$ cat config.mk
export PLATFORM = asap7
export DESIGN_NAME = fibonacci_index_decoder
export DESIGN_NICKNAME = d
export VERILOG_FILES = /design/src/rtl/fibonacci_index_decoder_pkg.sv /design/src/rtl/fibonacci_index_decoder_step.sv /design/src/rtl/fibonacci_index_decoder.sv
export SDC_FILE = /design/constraint.sdc
export NUM_CORES = 1
export LEC_CHECK = 0
export ABC_AREA = 0
export BUFFER_PORTS_ARGS = -buffer_cell BUFx4_ASAP7_75t_R
export CORE_ASPECT_RATIO = 1.5
export CORE_MARGIN = 1
export CORE_UTILIZATION = 56
export CORNER = WC
export DETAILED_ROUTE_END_ITERATION = 7
export PLACE_DENSITY = 0.81
export SLEW_MARGIN = 20
export SYNTH_ARGS = -nofsm -noshare
export SYNTH_HDL_FRONTEND = slang
export SYNTH_SLANG_ARGS = --single-unit
export TNS_END_PERCENT = 50
$ cat constraint.sdc
# times in ps, capacitances in fF
create_clock -name clk -period 536 [get_ports clk]
set_clock_uncertainty 20 [all_clocks]
set_input_delay 53.6 -clock clk [delete_from_list [all_inputs] [get_ports clk]]
set_output_delay 53.6 -clock clk [all_outputs]
set_load 3 [all_outputs]
$ cat src/rtl/fibonacci_index_decoder_pkg.sv
// Shared types and constants for the Fibonacci index decoder and step unit.
package fib_pkg;

  localparam int unsigned DATA_W_DEF = 32;
  localparam int unsigned N_W_DEF    = 4;

  typedef enum logic [1:0] {
    IDLE   = 2'd0,
    SEARCH = 2'd1,
    DONE   = 2'd2
  } state_t;

  function automatic int unsigned max_n(input int unsigned nw);
    return (32'd1 << nw) - 32'd1;
  endfunction

endpackage

$ cat src/rtl/fibonacci_index_decoder_step.sv
// One Fibonacci step: (cur, prv) -> (cur+prv, cur), flagging carry-out of the sum.
module fib_step_unit #(
  parameter int unsigned DATA_W = 32
) (
  input  logic [DATA_W-1:0] cur,
  input  logic [DATA_W-1:0] prv,
  output logic [DATA_W-1:0] next_cur,
  output logic [DATA_W-1:0] next_prv,
  output logic              ovf
);

  logic [DATA_W:0] sum;

  assign sum      = {1'b0, cur} + {1'b0, prv};
  assign next_cur = sum[DATA_W-1:0];
  assign ovf      = sum[DATA_W];
  assign next_prv = cur;

endmodule

$ cat src/rtl/fibonacci_index_decoder.sv
// Finds n such that the fibonacci0 generator emits data as gen(n) = F(n+2),
// walking one term per cycle and pulsing done with found/n.
module fibonacci_index_decoder
  import fib_pkg::*;
#(
  parameter int unsigned DATA_W = DATA_W_DEF,
  parameter int unsigned N_W    = N_W_DEF
) (
  input  logic              clk,
  input  logic              reset,
  input  logic              start,
  input  logic [DATA_W-1:0] data,
  output logic              busy,
  output logic              done,
  output logic              found,
  output logic [N_W-1:0]    n
);

  localparam logic [N_W-1:0] MAX_N = N_W'(max_n(N_W));

  state_t            state;
  logic [DATA_W-1:0] tgt, cur, prv;
  logic [N_W-1:0]    idx;
  logic              cur_ovf;
  logic [DATA_W-1:0] next_cur, next_prv;
  logic              step_ovf;

  fib_step_unit #(.DATA_W(DATA_W)) u_step (
    .cur      (cur),
    .prv      (prv),
    .next_cur (next_cur),
    .next_prv (next_prv),
    .ovf      (step_ovf)
  );

  always_ff @(posedge clk) begin
    if (reset) begin
      state   <= IDLE;
      tgt     <= '0;
      cur     <= '0;
      prv     <= '0;
      idx     <= '0;
      cur_ovf <= 1'b0;
      busy    <= 1'b0;
      done    <= 1'b0;
      found   <= 1'b0;
      n       <= '0;
    end else begin
      case (state)
        IDLE: begin
          done <= 1'b0;
          if (start) begin
            tgt     <= data;
            cur     <= DATA_W'(1);
            prv     <= DATA_W'(1);
            idx     <= '0;
            cur_ovf <= 1'b0;
            found   <= 1'b0;
            n       <= '0;
            busy    <= 1'b1;
            state   <= SEARCH;
          end
        end
        SEARCH: begin
          // cur_ovf marks a term whose true value no longer fits, so it beats any target
          if (!cur_ovf && cur == tgt) begin
            found <= 1'b1;
            n     <= idx;
            done  <= 1'b1;
            state <= DONE;
          end else if (cur_ovf || cur > tgt || idx == MAX_N) begin
            found <= 1'b0;
            n     <= '0;
            done  <= 1'b1;
            state <= DONE;
          end else begin
            cur     <= next_cur;
            prv     <= next_prv;
            cur_ovf <= step_ovf;
            idx     <= idx + 1'b1;
          end
        end
        DONE: begin
          done  <= 1'b0;
          busy  <= 1'b0;
          state <= IDLE;
        end
        default: begin
          done  <= 1'b0;
          busy  <= 1'b0;
          state <= IDLE;
        end
      endcase
    end
  end

endmodule

==> results of run 1 <==
## final cells by class
cell class              count  area [sq um]
clock inverters             4         0.408
fillers                   909          61.7
well taps                 128          3.73
flip-flops and latches    110          32.1
repair buffers            318          27.3
clock buffers              12          1.68
multi-input cells         583          68.7
inverters                  72          3.19
## cell usage after synthesis (4+ instances only)
library cell,number,share of area [%]
AND2x2_ASAP7_75t_R,28,2.2
AND3x1_ASAP7_75t_R,38,3.0
AND4x1_ASAP7_75t_R,8,0.73
AO211x2_ASAP7_75t_R,4,0.83
AO21x1_ASAP7_75t_R,41,3.2
AO221x1_ASAP7_75t_R,7,0.91
AO22x1_ASAP7_75t_R,11,1.3
AO32x1_ASAP7_75t_R,18,1.9
AOI211x1_ASAP7_75t_R,5,0.78
AOI21x1_ASAP7_75t_R,10,1.0
AOI22x1_ASAP7_75t_R,6,0.78
BUFx2_ASAP7_75t_R,82,5.3
BUFx3_ASAP7_75t_R,20,1.6
BUFx6f_ASAP7_75t_R,6,0.78
DFFHQNx1_ASAP7_75t_R,110,28
INVx1_ASAP7_75t_R,71,2.8
MAJx2_ASAP7_75t_R,31,3.6
NAND2x1_ASAP7_75t_R,66,5.1
NAND3x1_ASAP7_75t_R,7,1.0
NOR2x1_ASAP7_75t_R,20,1.6
OA211x2_ASAP7_75t_R,53,5.5
OA21x2_ASAP7_75t_R,29,2.6
OA222x2_ASAP7_75t_R,5,0.78
OAI21x1_ASAP7_75t_R,33,3.4
OAI22x1_ASAP7_75t_R,30,3.9
OR2x2_ASAP7_75t_R,31,2.4
OR3x1_ASAP7_75t_R,9,0.70
OR4x1_ASAP7_75t_R,6,0.54
XNOR2x1_ASAP7_75t_R,8,1.2
XNOR2x2_ASAP7_75t_R,23,3.3
XOR2x2_ASAP7_75t_R,39,5.6
## metal layers
metal | vias to the layer above | track usage [%]
M1 | 3441 | -
M2 | 4635 | 21.5
M3 | 414 | 26.9
M4 | 64 | 1.93
M5 | 0 | 2.44
M6 | 0 | 0
M7 | - | 0
## cells by family after synthesis
| group | after synthesis |
|---|---|
| adder cells (fa/ha/maj) | 32 |
| AND/OR/NAND/NOR | 220 |
| XOR/XNOR | 70 |
| flip-flops | 110 |
| buffers and inverters | 185 |
| AO/OA/AOI/OAI | 260 |
## registers in the layout (all words and copies together), names as in the netlist, 2 cells and up
name,count
cur,32
prv,32
tgt,32
idx,4
n,4
state,2
## tightest hold or removal path, delay by kind of cell
kind	cells	cell delay, ps
AOI/OAI and AO/OA	1	47
buffers and inverters	2	59
## layout by cell type, fill, tap and decap left out, types with 5 or more instances in the layout
master,n
AO22x1_ASAP7_75t_R,11
AOI211x1_ASAP7_75t_R,5
XNOR2x1_ASAP7_75t_R,8
AO21x1_ASAP7_75t_R,37
XNOR2x2_ASAP7_75t_R,23
AO32x1_ASAP7_75t_R,18
OAI22x1_ASAP7_75t_R,30
AO221x1_ASAP7_75t_R,7
AOI22x1_ASAP7_75t_R,6
OA21x2_ASAP7_75t_R,29
OA211x2_ASAP7_75t_R,53
AO21x2_ASAP7_75t_R,6
XOR2x2_ASAP7_75t_R,39
AOI21x1_ASAP7_75t_R,10
NAND3x1_ASAP7_75t_R,7
BUFx3_ASAP7_75t_R,39
INVx1_ASAP7_75t_R,69
NOR2x1_ASAP7_75t_R,20
NAND2x1_ASAP7_75t_R,65
MAJx2_ASAP7_75t_R,31
BUFx12f_ASAP7_75t_R,6
OA222x2_ASAP7_75t_R,5
BUFx4_ASAP7_75t_R,50
DFFHQNx1_ASAP7_75t_R,110
BUFx6f_ASAP7_75t_R,16
OR2x2_ASAP7_75t_R,31
OR4x1_ASAP7_75t_R,6
AND2x2_ASAP7_75t_R,24
AND3x1_ASAP7_75t_R,38
OR3x1_ASAP7_75t_R,9
AND4x1_ASAP7_75t_R,8
OAI21x1_ASAP7_75t_R,33
BUFx2_ASAP7_75t_R,215
## power by group through the flow
stage                     clock, W  combinational, W  sequential, W
after floorplan                  0         0.0000539       0.000212
after global placement           0         0.0000688       0.000211
after detailed placement         0         0.0000694       0.000211
after CTS                 0.000120         0.0000773       0.000203
after global routing      0.000126         0.0000862       0.000203
final                     0.000120         0.0000832       0.000203
## stage by stage
stage	worst slack (ps)	hold slack (ps)	TNS, ps	util [%]
6_report	-69.1	10.7	-4048	69.0
5_1_grt	-79.0	1.68	-4534	69.0
4_1_cts	-63.1	7.90	-3024	67.5
3_5_place_dp	-65.2	56.6	-3312	63.9
3_3_place_gp	-58.4	56.4	-3031	63.9
2_1_floorplan	-60.3	26.6	-2423	-
## repair_timing
| item | 4_1_cts | 5_1_grt |
|---|---|---|
| setup endpoints to repair | 77 | 77 |
| setup buffers | 15 | 22 |
| gates cloned | 2 | 3 |
| hold buffers | 30 | 0 |
| pin swaps | 16 | 17 |
| hold endpoints to repair | 33 | 0 |
| gates resized for setup | 22 | 26 |
## how the worst max path moves through the flow
stage               startpoint      end  slack (ps)  cells after the start
detailed placement     tgt[15]  cur[28]         -65                     10
finish                 cur[14]  cur[31]         -69                     10
global placement       cur[11]  cur[30]         -58                     10
global route            cur[0]  cur[30]         -79                     11
floorplan               cur[0]  cur[30]         -60                     11
CTS                    cur[11]  cur[30]         -63                     10
==> results list, run 1 <==
- Counting cells, the worst reg-to-reg path comes to 10.
- Diodes inserted: 0
- In this run the tightest slew margin relative to its limit is 44.5%.
* Total power after layout: a little over 0.0004 W
- Failing checks: negative setup slack
* Async set-reset flop share out of synthesis: 0%
- Worst Setup Start Kind: flop
- Data required time of the critical path: 598 ps
* M3 layer wire length in the routed design: 1390 um
* Number of design-rule violations left by the first detailed-router iteration: 192
- The first global-routing pass estimated 3730 um of wire.
* Pwr dens: 2960 mW/mm^2
- Latest clock arrival within the worst-skew pair: 103 ps
* Routed wire length: 2420 um
* Cells after Synth: 877
* Maximum number of pins on one net before global-route repair: 38
- The worst hold path terminates at tgt[1].
- In this run the cell area measured after placement is 127 sq um.
- Using the TritonRoute via totals, the vias-per-cell ratio works out to 6.97.
- After the flow finishes, the layout carries non-filler instances totaling between 1000 and 1500.
- After Yosys synthesis, full adders, half adders and majority gates account for under 10% of the synthesized area.
- Final Max Slew Viols: 0
- CP endpoint kind: flop
- CTS H-Tree Depth: 3
* Capturing point of the worst reg2reg path: cur[31]
- The total overflow left after global routing is 0.
- Leakage Power: 1990 nW
- The synthesized netlist devotes 18.1% of its cell area to simple gates.
* Achievable Freq: between 1.5 and 2 GHz
- Arrival time at the worst endpoint: 667 ps
- The detailed router used layers up to and including M5.
* Xor/xnor share of the synthesized area: 10.1%
- Of the total power, combinational logic draws between 20% and 30%.
* Outcome: finished with violations
- Along the worst hold path, the cell count comes to 3.
- Final net count: 1130
- Measured along the y axis, the die boundary spans a little under 20 um.
- Crit Path Category: reg -> reg
- Part of the total power dissipated in sequential elements: 50.0%
- Walking the worst path, the cells encountered are XNOR2x1 -> OA211x2 -> OA211x2 -> AO221x1 -> NAND3x1 -> AO31x2 -> AND2x4 -> BUFx6f -> AND4x1 -> AO221x1.
* CTS tree: done
- Dividing the final minimum period by the clock period gives 113%.
* Number of cells after detailed placement: 1139
- Sequential elements use 28.5% of the synthesized area.
* Compound-cell area share of the yosys netlist: 28.2%
- Critical register-to-register path startpoint: cur[14]
- The internal power of the cells totals about 0.00029 W.
* Largest family of logic cells by synthesized area: compound AO/OA/AOI/OAI gates
* Total Die Area: 263 sq um
* Top flip-flop cell by instance count after synthesis: DFFHQNx1_ASAP7_75t_R
- The number of different library cells used by synthesis comes to 44.
* Total buffers and inverters traversed by the critical path: 1
- Along the worst path, the maximum fanout reaches 5.
- After detailed routing, the average wire length per cell comes to 1.97 um.
- Setup repair after global routing could not meet its margin everywhere.
* Number of maximum-capacitance violations: 0
* Routed Antenna Nets: 0
- Non-Filler Cell Area, Final: 137 sq um
* Register-to-register setup slack: -69 ps
* Fraction of layout instances using a drive strength above 1: 54.4%
- Starting density of the core: 56.7%
- Compared with the post-synthesis result, the final layout area differs by 21.7%.
* Top-level port count: 42
* Horizontal extent of the die: 13.6 um
- In this design, the largest share of critical-path delay is due to compound AO/OA/AOI/OAI gates.
* DP HPWL: about 1800 um
- Share of power burned in the clock network: 29.5%
- For this run, the slowest stage of the critical path takes 100 ps.
- At the pin with the least slew margin, the transition time is 178 ps.
* DRC violation count after routing: 0
- For this block, the via count after detailed routing is 8554.
- Total routed wire length on the M2 layer: ~800 um
* Maximum buffer depth of the clock tree: 2
* Total net switching power: roughly 0.00011 W
- Least setup slack across all paths after layout: -69.1 ps
- The number of hold-slack violations in the final timing report came to 0.
- Detail Route M4 WL: 170 um
- IO buf count: 41
- VDD sags by at most 1840 uV.
- Type of the worst min-delay path: in -> reg
- Mean instance size in the synthesized netlist: 0.128 sq um
* Master cell of the clock root buffer: BUFx4_ASAP7_75t_R
- Last weighted congestion value of the routability-driven placer: around 0.6
- Library cell contributing the largest single delay on the critical path: DFFHQNx1_ASAP7_75t_R
- The clock drives 110 sinks.
* # rows: 64
* CTS Buf Count: 9
- Counting every net in the synthesized netlist gives between 900 and 1000.
- The via count of the first global-routing pass is 8133.
* Hold Crit Start: data[1]
* Final Setup Violations: 77
- For this run, the number of Yosys warnings is 1.
* Reg clk slew, reported paths: approximately 50 ps
- Initial DRT Pass Iterations: 4
- Global Route Usage Sum: ~11%
* Core region area: 199 sq um
* Share of total power consumed by net switching: 27.1%
* Synthesized cell area: 113 sq um
- Period minus WS final: 605 ps
- Synthesis inferred 110 register bits.
No activity file was read; power rests on OpenSTA's default activity.
==> inputs of run 2 (changes only) <==
--- a/config.mk
+++ b/config.mk
@@ -10,8 +10,8 @@
 export CORE_ASPECT_RATIO = 1.5
 export CORE_MARGIN = 1
-export CORE_UTILIZATION = 56
+export CORE_UTILIZATION = 45
 export CORNER = WC
 export DETAILED_ROUTE_END_ITERATION = 7
-export PLACE_DENSITY = 0.81
+export PLACE_DENSITY = 0.68
 export SLEW_MARGIN = 20
 export SYNTH_ARGS = -nofsm -noshare
==> constraint.sdc (replaced) <==
# times in ps, capacitances in fF
create_clock -name clk -period 536 [get_ports clk]
set_clock_uncertainty 20 [all_clocks]
set_input_delay 26.8 -clock clk [delete_from_list [all_inputs] [get_ports clk]]
set_output_delay 26.8 -clock clk [all_outputs]
set_load 3 [all_outputs]
==> run 2 against run 1 <==
Effect of this change:
- the flow still finishes with violations (negative setup slack)
- cell count grew 2.3%
- power shrank 4.1%
- die area grew 21%
- clock power shrank 16%
- clock-buffer cell count grew 1
- wire length grew 1.4%
==> results list, run 2 (synthesized netlist as in run 1, its figures left out) <==
* Final Max Slew Viols: 0 (unchanged)
- The max-capacitance violation count came to 0 (unchanged).
* Starting density of the core: 45.7% (was 56.7%)
- The maximum fanout along the worst path came to 15 (was 5).
- The number of iterations in the first detailed-routing pass was 4 (unchanged).
- Latest clock arrival within the worst-skew pair: 104 ps (was 103 ps)
* Horizontal extent of the die: 14.9 um (was 13.6 um)
- Leading cell types in the layout, fill and taps excluded: BUFx2_ASAP7_75t_R, DFFHQNx1_ASAP7_75t_R, INVx1_ASAP7_75t_R (unchanged)
- Largest stage delay on the critical path: 96 ps (was 100 ps)
- Share of power burned in the clock network: 26.1% (was 29.5%)
- The via count of the first global-routing pass came to 8086 (was 8133).
- Core region area: 246 sq um (was 199 sq um)
* Master cell of the clock root buffer: BUFx4_ASAP7_75t_R (unchanged)
- Final count of hold timing violations: 0 (unchanged)
* Most frequent standard cell in the layout excluding fill and tap cells: BUFx2_ASAP7_75t_R (unchanged)
- The actual slew at the worst max-slew pin came to 143 ps (was 178 ps).
* Routed wire length: 2450 um (was 2420 um)
- Worst setup slack before clock tree synthesis: -57.8 ps (was -65.2 ps)
- Achievable Freq: 1.69 GHz (was 1.65 GHz)
- Crit Path Category: reg -> reg (unchanged)
- The area growth from synthesis to layout is 22.7% (was 21.7%).
- Max IR drop VDD: 934 uV (was 1840 uV)
* Crit path top cell by count: OA211x2_ASAP7_75t_R
- The violation count after the first detailed-routing iteration was 121 (was 192).
- The overall global routing resource usage is 9.45% (was 11.1%).
* Ordered cell list for the critical path: XNOR2x1 -> OA211x2 -> OA211x2 -> AO221x1 -> NAND3x1 -> AO31x2 -> BUFx6f -> AND2x4 -> BUFx12f -> AND3x1 -> AO21x1 (was XNOR2x1 -> OA211x2 -> OA211x2 -> AO221x1 -> NAND3x1 -> AO31x2 -> AND2x4 -> BUFx6f -> AND4x1 -> AO221x1)
- RSZ-0062 raised after global routing: yes (unchanged).
- The sum of net half-perimeters after detailed placement came to 1920 um (was 1830 um).
* Failing checks: negative setup slack (unchanged)
* Pwr dens: 2810 mW/mm^2 (was 2960 mW/mm^2)
- # rows: 71 (was 64)
- IO buf count: 41 (unchanged)
- The clock sink count is 110 (unchanged).
- Diodes inserted: 0 (unchanged)
* Maximum buffer depth of the clock tree: 2 (unchanged)
* Leakage Power: 2010 nW (was 1990 nW)
* Outcome: finished with violations (unchanged)
* CTS Buf Count: 9 (unchanged)
* Reg clk slew, reported paths: 50 ps (was 51 ps)
* Residual overflow from global routing: 0 (unchanged)
- Period minus WS final: 592 ps (was 605 ps)
* Internal power: 0.000282 W (was 0.000294 W)
* Arrival time at the worst endpoint: 654 ps (was 667 ps)
* Vertical die dimension: 21.4 um (was 19.4 um)
- Share of total power consumed by net switching: 27.0% (was 27.1%)
- Maximum number of pins on one net before global-route repair: 50 (was 38)
- The area enclosed by the die boundary is 319 sq um (was 263 sq um).
* Non-Filler Instances: 1255 (was 1227)
- The sort of element at the start of the critical path is a flop (unchanged).
- Tightest slew margin relative to the limit: 55.3% (was 44.5%)
- The top-level I/O count came to 42 (unchanged).
- The critical path endpoint category is a flop (unchanged).
- The H-tree level count was 3 (unchanged).
* Last weighted congestion value of the routability-driven placer: 0.591 (was 0.601)
* Final net count: 1145 (was 1130)
* Final Setup Violations: 77 (unchanged)
- Total net switching power: 0.000105 W (was 0.000110 W)
* Data required time of the critical path: 597 ps (was 598 ps)
* Total power after layout: 0.000389 W (was 0.000406 W)
- The total number of vias is 8546 (was 8554).
* DRC violation count after routing: 0 (unchanged)
- The routed wirelength normalized by instance count came to 1.95 um (was 1.97 um).
* Least setup slack across all paths after layout: -56.1 ps (was -69.1 ps)
- CTS tree: done (unchanged)
* Fraction of layout instances using a drive strength above 1: 55.3% (was 54.4%)
- Mean number of vias per cell: 6.81 (was 6.97)
- The global-route wire length before repair came to 3840 um (was 3730 um).
- Final core area utilization: 56.1% (was 69.0%)
- Library cell contributing the largest single delay on the critical path: DFFHQNx1_ASAP7_75t_R (unchanged)
- Routed Antenna Nets: 0 (unchanged)
* Top Registers: cur (32), prv (32), tgt (32) (unchanged)
- Type of the worst min-delay path: in -> reg (unchanged)
* Number of cells after detailed placement: 1164 (was 1139)
- Part of the total power dissipated in sequential elements: 52.1% (was 50.0%)
- The portion of the clock cycle consumed by the worst path in the final layout is 110% (was 113%).
* Portion of total power attributed to combinational logic: 21.8% (was 20.5%)
- The worst-case hold slack came to 9.58 ps (was 10.7 ps).
## run 2: changes by cell type in the layout (fill, tap and decap cells not counted), moves of 2 or more
cell / before / now
BUFx3_ASAP7_75t_R: 39 / 32
BUFx2_ASAP7_75t_R: 215 / 232
INVx6_ASAP7_75t_R: 2 / 0
BUFx6f_ASAP7_75t_R: 16 / 25
## run 2: metal layers
metal / track usage, % / up-vias / wire (um)
M3: 23.6 / 282 / 1450
M1: - / 3469 / -
M4: 1.44 / 47 / 118
M5: 2.16 / 0 / 45
M6: 0 / 0 / 0
M7: 0 / - / 0
M2: 17.8 / 4748 / 845
## run 2: cell type report
cell class                      instances  area [sq um]
Clock buffer                           13          1.43
Multi-Input combinational cell        582          68.4
Tap cell                              142          4.14
Inverter                               72          3.19
Sequential cell                       110          32.1
Fill cell                            1337           108
Timing Repair Buffer                  334          28.8
Clock inverter                          2         0.175
## run 2: path summary, 6_finish.rpt
kind            from      end  slack [ps]  cells after the start
max          tgt[15]  cur[13]         -56                     11
min          data[8]   tgt[8]          10                      4
max reg2reg  tgt[15]  cur[13]         -56                     11
min reg2reg     n[3]     n[3]          55                      1
## run 2: power by group through the flow
stage                     clock network (W)  registers [W]  logic [W]
final                              0.000101       0.000203  0.0000848
after global routing               0.000109       0.000203  0.0000883
after CTS                          0.000103       0.000203  0.0000837
after detailed placement                  0       0.000211  0.0000733
after global placement                    0       0.000211  0.0000731
after floorplan                           0       0.000212  0.0000539
## run 2: what timing repair did
action / 4_1_cts / 5_1_grt
gates resized for setup: 35 / 9
hold buffers: 64 / 0
endpoints found under the hold margin: 40 / 0
gates cloned: 0 / 0
setup endpoints to repair: 77 / 77
setup buffers: 10 / 2
pin swaps: 27 / 17
## run 2: metrics by stage
step | cell area (sq um) | setup TNS, ps
2_1_floorplan | 113 | -2423
3_3_place_gp | 129 | -2542
3_5_place_dp | 129 | -3014
4_1_cts | 137 | -2484
5_1_grt | 138 | -3594
6_report | 138 | -2677
## run 2: worst max-delay path: cells and delay by family (launching register included)
kind | cells | cell delay [ps]
compound gates | 5 | 242
xor+xnor | 1 | 38
buf+inv | 2 | 64
flops | 1 | 96
simple gates | 3 | 106
==> inputs of run 3 (changes only) <==
- SKIP_CTS_REPAIR_TIMING: unset -> 1
==> run 3 against run 2 <==
Effect of this change:
- the flow still finishes with violations (negative setup slack)
- largest cell class unchanged
- final area is 0.84% lower
- highest routed layer unchanged
- clock-buffer cell count stayed put
- critical path depth stayed put
- worst hold slack better by 0.85 ps
- clock power hardly changed
- maximum frequency hardly changed
- worst setup slack worse by 0.16 ps
- cell count is 0.16% higher
- largest power group unchanged
==> results list, run 3 (synthesized netlist as in run 1, its figures left out) <==
- The clock share of power was 26.2% (was 26.1%).
- The largest stage delay on the critical path came to 96 ps (about the same).
* CTS tree: done (unchanged)
- The number of buffers added on ports was 41 (unchanged).
- The most common cell after layout, fill and taps aside was BUFx2_ASAP7_75t_R (unchanged).
* RSZ-0062 raised after global routing: yes (unchanged)
- The max-capacitance violation count is 0 (unchanged).
- Number of design-rule violations left by the first detailed-router iteration: 136 (was 121)
* Diodes inserted: 0 (unchanged)
* Tightest slew margin relative to the limit: 56.2% (was 55.3%)
- The overall global routing resource usage was 9.25% (was 9.45%).
- The final net count is 1147 (was 1145).
- The final core area utilization was 55.6% (was 56.1%).
- CTS H-Tree Depth: 3 (unchanged)
* Capturing point of the worst reg2reg path: cur[3] (was cur[13])
- Leakage Power: 1980 nW (was 2010 nW)
* Cell area after placement: 129 sq um (unchanged)
* Maximum fanout along the worst path: 16 (was 15)
- Mean number of vias per cell: 6.71 (was 6.81)
* Internal power: 0.000280 W (was 0.000282 W)
- Failing checks: negative setup slack (unchanged).
- The cell area after layout came to 137 sq um (was 138 sq um).
* Critical register-to-register path startpoint: tgt[15] (unchanged)
- Starting density of the core: 45.7% (unchanged)
- Crit Path Category: reg -> reg (unchanged)
- FF-to-FF path depth: 11 (unchanged)
- The area enclosed by the die boundary is 319 sq um (unchanged).
- The class of the most critical hold timing path was in -> reg (unchanged).
* Fraction of layout instances using a drive strength above 1: 55.2% (was 55.3%)
* Total power after layout: 0.000387 W (was 0.000389 W)
* Average detailed-routed wire length per instance: 1.93 um (was 1.95 um)
- Least setup slack across all paths after layout: -56.2 ps (was -56.1 ps)
- The final wirelength came to 2430 um (was 2450 um).
- Top Registers: cur (32), prv (32), tgt (32) (unchanged)
- Maximum buffer depth of the clock tree: 2 (unchanged)
* Worst Setup Start Kind: flop (unchanged)
- The portion of the clock cycle consumed by the worst path in the final layout came to 110% (about the same).
- The height of the die came to 21.4 um (unchanged).
- The cell with the biggest individual delay on the critical path is DFFHQNx1_ASAP7_75t_R (unchanged).
- Arrival time at the worst endpoint: 653 ps (was 654 ps)
- Residual overflow from global routing: 0 (unchanged)
- The source of the critical timing path is tgt[15] (unchanged).
* DRC violation count after routing: 0 (unchanged)
* CP endpoint kind: flop (unchanged)
- The number of buffers inserted during clock tree synthesis was 9 (unchanged).
- Slew at the pin closest to its max-slew limit: 140 ps (was 143 ps)
* DP HPWL: 1920 um (unchanged)
- Number of global-route vias before repair: 7782 (was 8086)
* Reg clk slew, reported paths: 50 ps (about the same)
- Final Setup Violations: 76 (was 77)
* Achievable Freq: 1.69 GHz (about the same)
- The number of iterations in the first detailed-routing pass came to 4 (unchanged).
- Max IR drop VDD: 939 uV (was 934 uV)
- Master cell of the clock root buffer: BUFx4_ASAP7_75t_R (unchanged)
- Maximum number of pins on one net before global-route repair: 50 (unchanged)
- Leading cell types in the layout, fill and taps excluded: BUFx2_ASAP7_75t_R, DFFHQNx1_ASAP7_75t_R, INVx1_ASAP7_75t_R (unchanged).
- Register-to-register setup slack: -56 ps (about the same)
- Top-level port count: 42 (unchanged)
* Worst hold-check slack: 10.4 ps (was 9.58 ps)
* Core region area: 246 sq um (unchanged)
- Outcome: finished with violations (unchanged)
* Total vias in the final route: 8437 (was 8546)
- Non-Filler Instances: 1257 (was 1255)
- Clock sink count: 110 (unchanged)
- The total placed cells including tap cells came to 1164 (unchanged).
* Worst setup path end: cur[3] (was cur[13])
- The shortest clock period the worst path allows after layout came to 592 ps (about the same).
- The count of nets left with antenna violations after detail routing is 0 (unchanged).
- Pwr dens: 2820 mW/mm^2 (was 2810 mW/mm^2)
- Final count of hold timing violations: 0 (unchanged)
* Final Max Slew Viols: 0 (unchanged)
- Share of total power consumed by net switching: 27.0% (about the same)
* # rows: 71 (unchanged)
* Layout Area Growth over Synthesis: 21.7% (was 22.7%)
- Horizontal extent of the die: 14.9 um (unchanged)
- Global-route wire length before repair: 3750 um (was 3840 um)
- Portion of total power attributed to combinational logic: 21.4% (was 21.8%)
- The net switching power was 0.000105 W (about the same).
* Part of the total power dissipated in sequential elements: 52.3% (was 52.1%)
* Ordered cell list for the critical path: XNOR2x1 -> OA211x2 -> OA211x2 -> AO221x1 -> NAND3x1 -> AO31x2 -> BUFx6f -> NAND2x2 -> BUFx6f -> OAI21x1 -> AO21x1 (was XNOR2x1 -> OA211x2 -> OA211x2 -> AO221x1 -> NAND3x1 -> AO31x2 -> BUFx6f -> AND2x4 -> BUFx12f -> AND3x1 -> AO21x1)
* Latest clock arrival within the worst-skew pair: 103 ps (was 104 ps)
* Last weighted congestion value of the routability-driven placer: 0.591 (unchanged)
- Data required time of the critical path: 597 ps (about the same)
==> run 3: cell count changes in the layout (fill, tap and decap cells not counted), sizes merged <==
cell	before	now
BUF	347	349
==> run 3: through the flow <==
stage	TNS [ps]	worst slack, ps
after global routing	-3496	-66.3
after CTS	-3421	-64.1
after detailed placement	-3014	-57.8
after global placement	-2542	-50.0
final	-2632	-56.2
after floorplan	-2423	-60.3
==> run 3: area by class of cell <==
cell class,count,area [sq um]
fillers,1359,109
clock buffers,13,1.43
flip-flops and latches,110,32.1
clock inverters,2,0.175
inverters,72,3.22
repair buffers,336,27.9
well taps,142,4.14
multi-input cells,582,68.1
==> run 3: how the worst min path moves through the flow <==
stage / startpoint / endpoint / slack, ps / cells after the start
final: data[8] / tgt[8] / 10 / 4
after detailed placement: reset / idx[2] / 43 / 2
after global placement: reset / idx[2] / 43 / 2
after global routing: data[8] / tgt[8] / 0.4 / 4
after floorplan: reset / idx[2] / -0.2 / 1
after CTS: reset / idx[2] / -76 / 2
==> run 3: routing by layer <==
metal  wire [um]  GRT usage, %
M4           113          1.50
M5            41          2.21
M6             0             0
M7             0             0
M2           853          17.5
M3          1420          22.8
==> run 3: worst max-delay path, delay by kind of cell, from the launching register on <==
family,cells,cell delay (ps)
buffers and inverters,2,79
XOR/XNOR,1,38
AND/OR/NAND/NOR,2,53
flip-flops,1,96
AO/OA/AOI/OAI,6,276
==> run 3: power groups by stage <==
stage / combinational (W) / clock [W] / sequential, W
final: 0.0000830 / 0.000102 / 0.000203
after global routing: 0.0000866 / 0.000109 / 0.000203
after CTS: 0.0000736 / 0.000103 / 0.000203
after detailed placement: 0.0000733 / 0 / 0.000211
after global placement: 0.0000731 / 0 / 0.000211
after floorplan: 0.0000539 / 0 / 0.000212
